--- src/rtl/l1_biu_pkg.sv ---
// Shared L1 BIU definitions: line geometry and FSM state encoding, also used by the L1 cache.
package l1_biu_pkg;
    localparam int L1_LINE_WID   = 8;
    localparam int L1_LINE_BYTES = 1 << L1_LINE_WID;

    typedef enum logic [2:0] {
        ST_IDLE = 3'd0,
        ST_LINE = 3'd1,
        ST_SRD  = 3'd2,
        ST_SWR  = 3'd3,
        ST_DONE = 3'd4,
        ST_ERR  = 3'd5
    } biu_state_t;
endpackage

--- src/rtl/l1_biu_watchdog.sv ---
// Per-beat watchdog: counts cycles a bus request waits without ack/err and flags a timeout.
module l1_biu_watchdog #(
    parameter int TIMEOUT_CYC = 255,
    parameter int CNT_W       = $clog2(TIMEOUT_CYC + 1)
) (
    input  logic clk,
    input  logic rst,
    input  logic active,
    input  logic clear,
    output logic timeout
);
    localparam logic [CNT_W-1:0] LIMIT = CNT_W'(TIMEOUT_CYC - 1);

    logic [CNT_W-1:0] cnt;

    // Fires on the TIMEOUT_CYC-th consecutive waiting cycle.
    assign timeout = active && !clear && (cnt == LIMIT);

    always_ff @(posedge clk) begin
        if (rst || clear || !active) begin
            cnt <= '0;
        end else if (!timeout) begin
            cnt <= cnt + 1'b1;
        end
    end
endmodule

--- src/rtl/l1_refill_biu.sv ---
// L1 I-cache refill / uncached bus-interface engine on a byte-wide request/ack bus.
// Optional per-beat bus watchdog enabled by defining L1_BIU_TIMEOUT_EN.
module l1_refill_biu
    import l1_biu_pkg::*;
#(
    parameter int ADDR_WIDTH  = 24,
    parameter int LINE_WID    = L1_LINE_WID,
    parameter int TIMEOUT_CYC = 255
) (
    input  logic                  clk,
    input  logic                  rst,
    input  logic                  read_line_req,
    input  logic                  read_req,
    input  logic                  write_through_req,
    input  logic [ADDR_WIDTH-1:0] pa,
    input  logic [7:0]            wt_data,
    output logic [7:0]            line_data,
    output logic [LINE_WID-1:0]   addr_count,
    output logic                  line_write,
    output logic                  cache_entry_refill,
    output logic                  trans_rdy,
    output logic                  bus_error,
    output logic                  bus_req,
    output logic                  bus_we,
    output logic [ADDR_WIDTH-1:0] bus_addr,
    output logic [7:0]            bus_wdata,
    input  logic [7:0]            bus_rdata,
    input  logic                  bus_ack,
    input  logic                  bus_err,
    output logic [2:0]            state_dbg
);
    // Bus handshake: bus_req holds high (with stable bus_addr/bus_we/bus_wdata) until a
    // one-cycle bus_ack or bus_err completes the beat; bus_err wins when both are high.
    biu_state_t                     state;
    logic [LINE_WID-1:0]            count;
    logic [LINE_WID-1:0]            count_next;
    logic [ADDR_WIDTH-LINE_WID-1:0] base;
    logic                           timeout;
    logic                           beat_fail;
    logic                           last_beat;

    assign count_next = count + 1'b1;
    assign beat_fail  = bus_err || timeout;
    assign last_beat  = (count == {LINE_WID{1'b1}});
    assign state_dbg  = state;

`ifdef L1_BIU_TIMEOUT_EN
    l1_biu_watchdog #(
        .TIMEOUT_CYC(TIMEOUT_CYC)
    ) u_watchdog (
        .clk     (clk),
        .rst     (rst),
        .active  (bus_req),
        .clear   (bus_ack || bus_err),
        .timeout (timeout)
    );
`else
    logic unused_timeout_cfg;
    assign unused_timeout_cfg = (TIMEOUT_CYC != 0);
    assign timeout = 1'b0;
`endif

    always_ff @(posedge clk) begin
        if (rst) begin
            state              <= ST_IDLE;
            count              <= '0;
            base               <= '0;
            line_data          <= '0;
            addr_count         <= '0;
            line_write         <= 1'b0;
            cache_entry_refill <= 1'b0;
            trans_rdy          <= 1'b0;
            bus_error          <= 1'b0;
            bus_req            <= 1'b0;
            bus_we             <= 1'b0;
            bus_addr           <= '0;
            bus_wdata          <= '0;
        end else begin
            line_write         <= 1'b0;
            cache_entry_refill <= 1'b0;
            trans_rdy          <= 1'b0;
            bus_error          <= 1'b0;
            case (state)
                ST_IDLE: begin
                    count <= '0;
                    if (read_line_req) begin
                        state    <= ST_LINE;
                        base     <= pa[ADDR_WIDTH-1:LINE_WID];
                        bus_req  <= 1'b1;
                        bus_we   <= 1'b0;
                        bus_addr <= {pa[ADDR_WIDTH-1:LINE_WID], {LINE_WID{1'b0}}};
                    end else if (read_req) begin
                        state    <= ST_SRD;
                        bus_req  <= 1'b1;
                        bus_we   <= 1'b0;
                        bus_addr <= pa;
                    end else if (write_through_req) begin
                        state     <= ST_SWR;
                        bus_req   <= 1'b1;
                        bus_we    <= 1'b1;
                        bus_addr  <= pa;
                        bus_wdata <= wt_data;
                    end
                end
                ST_LINE: begin
                    if (beat_fail) begin
                        state     <= ST_ERR;
                        bus_req   <= 1'b0;
                        bus_error <= 1'b1;
                    end else if (bus_ack) begin
                        line_write <= 1'b1;
                        line_data  <= bus_rdata;
                        addr_count <= count;
                        count      <= count_next;
                        bus_addr   <= {base, count_next};
                        // The final byte write coincides with the tag update strobe.
                        if (last_beat) begin
                            state              <= ST_DONE;
                            bus_req            <= 1'b0;
                            cache_entry_refill <= 1'b1;
                            trans_rdy          <= 1'b1;
                        end
                    end
                end
                ST_SRD: begin
                    if (beat_fail) begin
                        state     <= ST_ERR;
                        bus_req   <= 1'b0;
                        bus_error <= 1'b1;
                    end else if (bus_ack) begin
                        state     <= ST_DONE;
                        bus_req   <= 1'b0;
                        line_data <= bus_rdata;
                        trans_rdy <= 1'b1;
                    end
                end
                ST_SWR: begin
                    if (beat_fail) begin
                        state     <= ST_ERR;
                        bus_req   <= 1'b0;
                        bus_we    <= 1'b0;
                        bus_error <= 1'b1;
                    end else if (bus_ack) begin
                        state     <= ST_DONE;
                        bus_req   <= 1'b0;
                        bus_we    <= 1'b0;
                        trans_rdy <= 1'b1;
                    end
                end
                ST_DONE: state <= ST_IDLE;
                ST_ERR:  state <= ST_IDLE;
                default: state <= ST_IDLE;
            endcase
        end
    end
endmodule
--- config.mk ---
export PLATFORM = asap7
export DESIGN_NAME = l1_refill_biu
export DESIGN_NICKNAME = d
export VERILOG_FILES = /design/src/rtl/l1_biu_pkg.sv /design/src/rtl/l1_biu_watchdog.sv /design/src/rtl/l1_refill_biu.sv
export SDC_FILE = /design/constraint.sdc
export NUM_CORES = 1
export LEC_CHECK = 0
export BUFFER_PORTS_ARGS = -buffer_cell BUFx2_ASAP7_75t_R
export CORE_UTILIZATION = 30
export CORNER = BC
export DETAILED_ROUTE_END_ITERATION = 8
export HOLD_SLACK_MARGIN = 12.0
export RECOVER_POWER = 50
export SYNTH_ARGS = -nofsm -noshare
export SYNTH_HDL_FRONTEND = slang
export SYNTH_HIERARCHICAL = 1
export SYNTH_MINIMUM_KEEP_SIZE = 0
export SYNTH_SLANG_ARGS = --single-unit
--- constraint.sdc ---
# times in ps, capacitances in fF
create_clock -name clk -period 369 [get_ports clk]
set_input_delay 73.8 -clock clk [delete_from_list [all_inputs] [get_ports clk]]
set_output_delay 73.8 -clock clk [all_outputs]
set_load 0.5 [all_outputs]
Yosys cells after proc, flatten, opt, wreduce, memory -nomap -nowiden --
Cells that the tools add are included.
Word-level totals: bits in latches 0, memory bits (read-only) 0, output and inout bits 57, input bits 47, RAM bits 0, bits in registers 81, memories kept 0
Cells by class: shift operators 0, equality and inequality tests 11, bitwise logic cells 5, $mul 0, reductions and logical operators 18, add/subtract/negate cells 1, multiplexer cells 37, magnitude comparators 0, divide/modulo/power cells 0
Operators by type and width (number):
- 24-bit two-way mux | 5
- 24-bit one-hot mux with 2 select lines | 1
- 3-bit two-way mux | 8
- 1-bit two-way mux | 16
- 8-bit two-way mux | 2
- 8-bit one-hot mux with 2 select lines | 1
- 3-bit AND reduction | 4
- 4-bit AND reduction | 3
- 3-bit inequality test, second input constant | 3
- 3-bit one-hot mux with 3 select lines | 1
- 8-bit by 1-bit adder with 8-bit output, second input constant | 1
- 8-bit equality test, second input constant | 1
- 2-bit OR reduction | 4
- 3-bit by 2-bit equality test with 1-bit output, second input constant | 2
- 1-bit NOT | 5
- 5-bit AND reduction | 1
- 2-bit inequality test, second input constant | 2
- 4-bit inequality test, second input constant | 1
- 1-bit one-hot mux with 2 select lines | 2
- 2-bit nonzero test | 2
- 3-bit by 1-bit equality test with 1-bit output, second input constant | 1
- 3-bit logical NOT | 1
- 3-bit by 1-bit inequality test with 1-bit output, second input constant | 1
- 1-bit one-hot mux with 3 select lines | 1
- 3 further kinds | 3

Longest topological paths before layout --
Gate-level depths: netlist of the first run.
word-level depth 5, mapped depth 7, mapped depth without buffers 5

Worst setup path after synthesis of the first run --
Ideal clock, no wire load.
path type input to register, from in write_through_req, to reg bus_addr[3], path buffers 2, data arrival time 213.4 ps, setup slack 140.4 ps, stages on the path 5, library setup time 15.2 ps, cells stage by stage BUFx2 -> OR5x2 -> NAND3x2 -> BUFx3 -> OA211x2
On the way: word-level cells in the longest chain between the ends 2
RTL lines:
- start: declaration | line l1_refill_biu.sv:14 | input logic write_through_req,
- 4-bit inequality test (no source line)
- 4-bit AND reduction (no source line)
- end signal: assignment | line l1_refill_biu.sv:91 | bus_addr <= {pa[ADDR_WIDTH-1:LINE_WID], {LINE_WID{1'b0}}};
- end signal: assignment | line l1_refill_biu.sv:96 | bus_addr <= pa;
- end signal: assignment | line l1_refill_biu.sv:101 | bus_addr <= pa;
- end: declaration | line l1_refill_biu.sv:25 | output logic [ADDR_WIDTH-1:0] bus_addr,
Every way passes these cells. A chain may end at the register's enable or synchronous reset.

Worst setup path in the final report of the first run --
from reg state[1], in the netlist state_dbg[1], to reg bus_addr[11]
On the way: word-level cells in the longest chain between the ends 3, elaborated cells on any way between the ends 8, those cells by class eq/ne (4); mux (1); reduce/logical (3)
RTL lines:
- start: declaration | line l1_refill_biu.sv:34 | biu_state_t state;
- start signal: assignment | line l1_refill_biu.sv:65 | state <= ST_IDLE;
- start signal: assignment | line l1_refill_biu.sv:87 | state <= ST_LINE;
- start signal: assignment | line l1_refill_biu.sv:93 | state <= ST_SRD;
- 3-bit by 1-bit equality test with 1-bit output or 3-bit logical NOT (tied branches) | line l1_refill_biu.sv:83 | case (state)
- 2-bit inequality test (no source line) (tied with other cells)
- 4-bit AND reduction (no source line)
Several ways; a longest one is shown, not always the timed one.

==> qor.txt, run 1 <==
Status = completed
Hold Fails Final Rpt = 0
Required time worst endpoint = 405 ps
Top Ports = 104
Syn Area/Cell = 0.131 um2
Later-pin clock latency in the skew report = 49 ps
Share of cells above drive strength 1 = 41.6%
Vias in the first global route = 3829
Cts bufs inserted = 9
Vias per inst = 6.52
Final Cell Area = 64.7 um2
Largest net degree at the start of global routing = 36
Critical Path Fanout Max = 22
Post-CTS Hold Buffers = 0
Nets = 549
Critical Path AT = 290 ps
Cts repair resizes = 0
Mapped cell area = 54.6 um2
M2 WL = 494 um
RSZ-0062 raised after global routing = false
Inserted Diodes = 0
Post-Synthesis Cells = 416
DRT antenna net count = 0
Via count = 3942
Die W = 15.5 um
Overall global routing resource usage = 6.20%
# DRC = 0
Ys Warns = 32
Post-synthesis cell type count = 32
Post-DP HPWL = 859 um
Area grow syn2layout = 18.5%
Fmax = 3.93 GHz
CP startpoint kind = flop
Port bufs = 103
Endpoint type of the worst setup path = flop
Final Skew = 3.40 ps
Slew Limit Fails = 0
Tmin final = 254 ps
Type of the worst min-delay path = flop to flop
Cell Pwr Density = 17700 nW/um2
Placed inst area = 62.5 um2
Most frequent cells in the layout = BUFx2, DFFHQNx1, INVx1
DR WL M3 = 522 um
Die area = 240 um2
# rows = 49
Core area = 178 um2
VDD IR max = 3.04 mV
Fin Setup TNS = 0 ps
Clock Sinks = 81
Syn Nets = 463
Grt ovf = 0
Commonest non-fill, non-tap cell in the layout = BUFx2
Wire length of the first global-routing pass = 1920 um
Max-slew headroom = 33.7%
H-tree depth = 3
GPL Wtd Cong = 0.533
Sequential share of the synthesized area = 43.3%
First-pass DRT Iterations = 4
WL M4 = 125 um
CTS Buffer Depth = 2
Clock tree root buffer cell = BUFx4
Setup bufs post-CTS = 0
DRT iter0 DRCs = 56
Setup Viol. Count Final = 0
Routed wire length = 1200 um
Fin crit share = 68.9%
Top layer in use = M5
CTS tree = built
Initial Util = 30.7%
Max Cap Viol = 0
Clk slew on worst S/H paths = 19 ps
Crit path kind = flop to flop
Worst-margin pin slew = 212 ps
Seq cells post-synth = 81
Leak = 38.0 nW
Die H = 15.5 um
Routed len/inst = 1.98 um
[flip-flops by register name (all words and copies together) (netlist names), 3 cells and up]
name	cells
count	8
base	16
bus_wdata	8
addr_count	8
line_data	8
bus_addr	24
state_dbg	3
[Yosys cell counts (all sizes together)]
master / number / area [um2]
XNOR2: 4 / 0.656
INV: 71 / 3.13
NOR3: 1 / 0.160
OR3: 5 / 0.437
NAND2: 54 / 4.78
OA21: 6 / 0.612
NAND3: 1 / 0.292
OR2: 1 / 0.0875
OAI21: 3 / 0.350
AND4: 3 / 0.306
OR4: 6 / 0.612
OA211: 68 / 7.93
AOI21: 3 / 0.350
OAI22: 1 / 0.146
AO221: 2 / 0.292
AO32: 1 / 0.117
NOR2: 3 / 0.262
DFFHQN: 81 / 23.6
AO21: 32 / 2.80
AND3: 14 / 1.24
BUF: 31 / 2.67
AOI211: 16 / 2.80
AND2: 7 / 0.671
OR5: 2 / 0.248
[routing by layer]
metal	global-route usage, %	vias to the layer above
M2	14.4	2069
M7	0	-
M5	2.41	0
M1	-	1587
M4	3.00	48
M6	0	0
M3	10.9	238
[layout make-up]
type	instances	area [um2]
fill	886	113
multi-input combinational	233	25.1
clock buffer	14	2.08
inverter	71	3.13
tap	98	2.86
timing repair buffer	106	7.77
sequential	81	23.6
clock inverter	2	0.146
[final timing paths]
check	from	to	slack, ps	cells past startpoint
hold reg to reg	bus_addr[9]	bus_addr[9]	40	1
setup / recovery	state_dbg[1]	bus_addr[11]	115	6
hold / removal	bus_addr[9]	bus_addr[9]	40	1
setup reg to reg	state_dbg[1]	bus_addr[11]	115	6
[stage by stage]
stage / total power, W / util, % / worst slack [ps] / instances / hold WS (ps)
floorplan: 0.000815 / - / 140 / 416 / 39.0
global placement: 0.000889 / 35.2 / 103 / 589 / 40.6
detailed placement: 0.000890 / 35.2 / 99.9 / 589 / 40.2
CTS: 0.00115 / 36.4 / 121 / 605 / 40.7
global route: 0.00118 / 36.4 / 104 / 605 / 39.1
finish: 0.00114 / 36.4 / 115 / 605 / 40.5
[power by group]
part           internal, W  switching (W)  total (W)
clock network     0.000152       0.000118   0.000270
registers         0.000440      0.0000463   0.000486
logic             0.000197       0.000190   0.000387
total             0.000789       0.000354    0.00114
[critical path: stages, from the launching register on]
cell and delay, ps:
DFFHQNx1 60, AND2x2 39, NAND2x1 45, BUFx3 40, NAND2x1 8, OA211x2 28
AOI211x1 12
[cell families after synthesis]
family,share of synthesized area (%)
AOI/OAI and AO/OA,28.2
buffers and inverters,10.6
and+or+nand+nor,16.7
DFF,43.3
xor gates and xnor gates,1.20
No activity file was read; power rests on OpenSTA's default activity.
==> run 2, diff against run 1 <==
==> constraint.sdc (replaced) <==
# times in ps, capacitances in fF
create_clock -name clk -period 210 [get_ports clk]
set_input_delay 42 -clock clk [delete_from_list [all_inputs] [get_ports clk]]
set_output_delay 42 -clock clk [all_outputs]
set_load 0.5 [all_outputs]
==> qor.txt, run 2 (same netlist as run 1, synthesis figures left out) <==
# rows = 49 (unchanged)
Max-slew headroom = 79.1% (+45 points)
Placed cell count = 609 (+3.4%)
Critical Path AT = 239 ps (-51 ps)
Largest net degree at the start of global routing = 30 (-17%)
H-tree depth = 3 (unchanged)
Later-pin clock latency in the skew report = 48 ps (about the same)
Fmax = 4.91 GHz (+25%)
Fin cells = 653 (+7.9%)
Internal = 0.00132 W (+68%)
Max reg flops = 24 (unchanged)
Slew Limit Fails = 0 (unchanged)
Grt ovf = 0 (unchanged)
Initial Util = 30.7% (unchanged)
Largest Register = bus_addr
Fin Setup TNS = 0 ps (unchanged)
Clock Sinks = 81 (unchanged)
First-pass DRT Iterations = 4 (unchanged)
Commonest non-fill, non-tap cell in the layout = BUFx2
Routed len/inst = 1.90 um (-3.9%)
Nets = 598 (+8.9%)
Final Cell Area = 68.2 um2 (+5.5%)
Endpoint type of the worst setup path = flop
Crit path kind = flop to flop
Required time worst endpoint = 245 ps (-160 ps)
Routed wire length = 1240 um (+3.8%)
Net Sw Power = 0.000628 W (+77%)
Die area = 240 um2 (unchanged)
Status = completed
Top flop regs = bus_addr (24), base (16)
Largest stage delay, worst path = 51 ps (-10 ps)
Vias in the first global route = 3911 (+2.1%)
Vias per inst = 6.49 (-0.44%)
CP bufs+invs = 0 (-1)
Post-DP HPWL = 903 um (+5.0%)
DRT antenna net count = 0 (unchanged)
Slowest library cell on the worst path = OR5x2
Tmin final = 204 ps (-50.6 ps)
Hold Fails Final Rpt = 0 (unchanged)
Fillers = 853 (-3.7%)
Port bufs = 103 (unchanged)
CP startpoint kind = flop
Clock power frac = 18.4% (-5.2 points)
Cts bufs inserted = 9 (unchanged)
# DRC = 0 (unchanged)
Max Cap Viol = 0 (unchanged)
Wire length of the first global-routing pass = 1950 um (+1.5%)
Crit path max-delay family = simple AND/OR/NAND/NOR gates
Critical Path Fanout Max = 21 (-4.5%)
Reg power frac = 43.3% (+0.8 points)
RSZ-0062 raised after global routing = false
Overall global routing resource usage = 6.31% (+0.11 points)
Top Ports = 104 (unchanged)
Crit path cell chain = NAND2x2 > OR5x2 > AND3x4 > OA211x2 > AOI211x1
VDD IR max = 6.14 mV (+100%)
DRT iter0 DRCs = 86 (+54%)
Die W = 15.5 um (unchanged)
Most frequent cells in the layout = BUFx2, DFFHQNx1, INVx1
Via count = 4236 (+7.5%)
Clock tree root buffer cell = BUFx4
Type of the worst min-delay path = primary input to flop
Setup Viol. Count Final = 0 (unchanged)
Core area = 178 um2 (unchanged)
GPL Wtd Cong = 0.540 (+1.4%)
Leak = 41.0 nW (+7.9%)
Worst-margin pin slew = 67.0 ps (-145 ps)
Area grow syn2layout = 25.0%
CTS Buffer Depth = 2 (unchanged)
Fin crit share = 97.1% (+28 points)
Cell Pwr Density = 28600 nW/um2 (+62%)
Sw frac = 32.2% (+1.2 points)
Gate power share = 38.2% (+4.3 points)
Share of cells above drive strength 1 = 46.8% (+5.2 points)
Placed inst area = 64.5 um2 (+3.1%)
Clk slew on worst S/H paths = 17 ps (-2 ps)
Inserted Diodes = 0 (unchanged)
Final Skew = 2.73 ps (-0.662 ps)
CTS tree = built
Die H = 15.5 um (unchanged)
run 2: path summary, 6_finish.rpt:
| kind | from | end | slack (ps) | depth (start not counted) |
|---|---|---|---|---|
| worst max register to register | state_dbg[1] | bus_addr[20] | 6 | 5 |
| worst min-delay path | pa[11] | base[3] | 16 | 2 |
| worst max-delay path | state_dbg[1] | bus_addr[20] | 6 | 5 |
| worst min register to register | bus_addr[9] | bus_addr[9] | 40 | 1 |
run 2: layout make-up:
type	instances	area (um2)	share of cell area, %
clock buffers	13	1.41	2.07
clock inverters	2	0.146	0.214
inverters	71	3.13	4.60
multi-input cells	233	25.3	37.0
flip-flops and latches	81	23.6	34.6
well taps	98	2.86	4.19
repair buffers	155	11.8	17.3
run 2: timing repair:
action                                 CTS  global route
endpoints found under the hold margin   11            18
setup endpoints to repair                0            16
resized for setup                        0             1
hold buffers                            11            18
setup buffers                            0             0
run 2: stage by stage:
stage	worst slack (ps)	hold WS, ps	power [W]	utilization [%]
2_1_floorplan	13.2	39.0	0.00143	-
3_3_place_gp	6.58	40.6	0.00160	36.2
3_5_place_dp	5.20	40.3	0.00160	36.2
4_1_cts	3.17	12.0	0.00196	37.6
5_1_grt	0.0135	12.8	0.00202	38.3
6_report	6.19	15.8	0.00195	38.3
run 2: power by group through the flow:
stage	Sequential, W	Combinational, W	Clock, W
detailed placement	0.000866	0.000734	0
CTS	0.000846	0.000742	0.000369
finish	0.000845	0.000746	0.000360
global placement	0.000866	0.000731	0
global route	0.000851	0.000785	0.000386
floorplan	0.000855	0.000577	0
run 2: worst register-to-register path: cells and delay by family (launching register included):
family	cells	stage delay [ps]
DFF	1	46
and+or+nand+nor	3	96
AOI/OAI and AO/OA	2	51
run 2: layer usage:
layer  up-vias  GRT usage (%)  wire [um]
M1        1684              -          -
M7           -              0          0
M3         245           11.5        562
M4          47           3.25        119
M6           0              0          0
M2        2260           14.4        511
M5           0           1.91         48
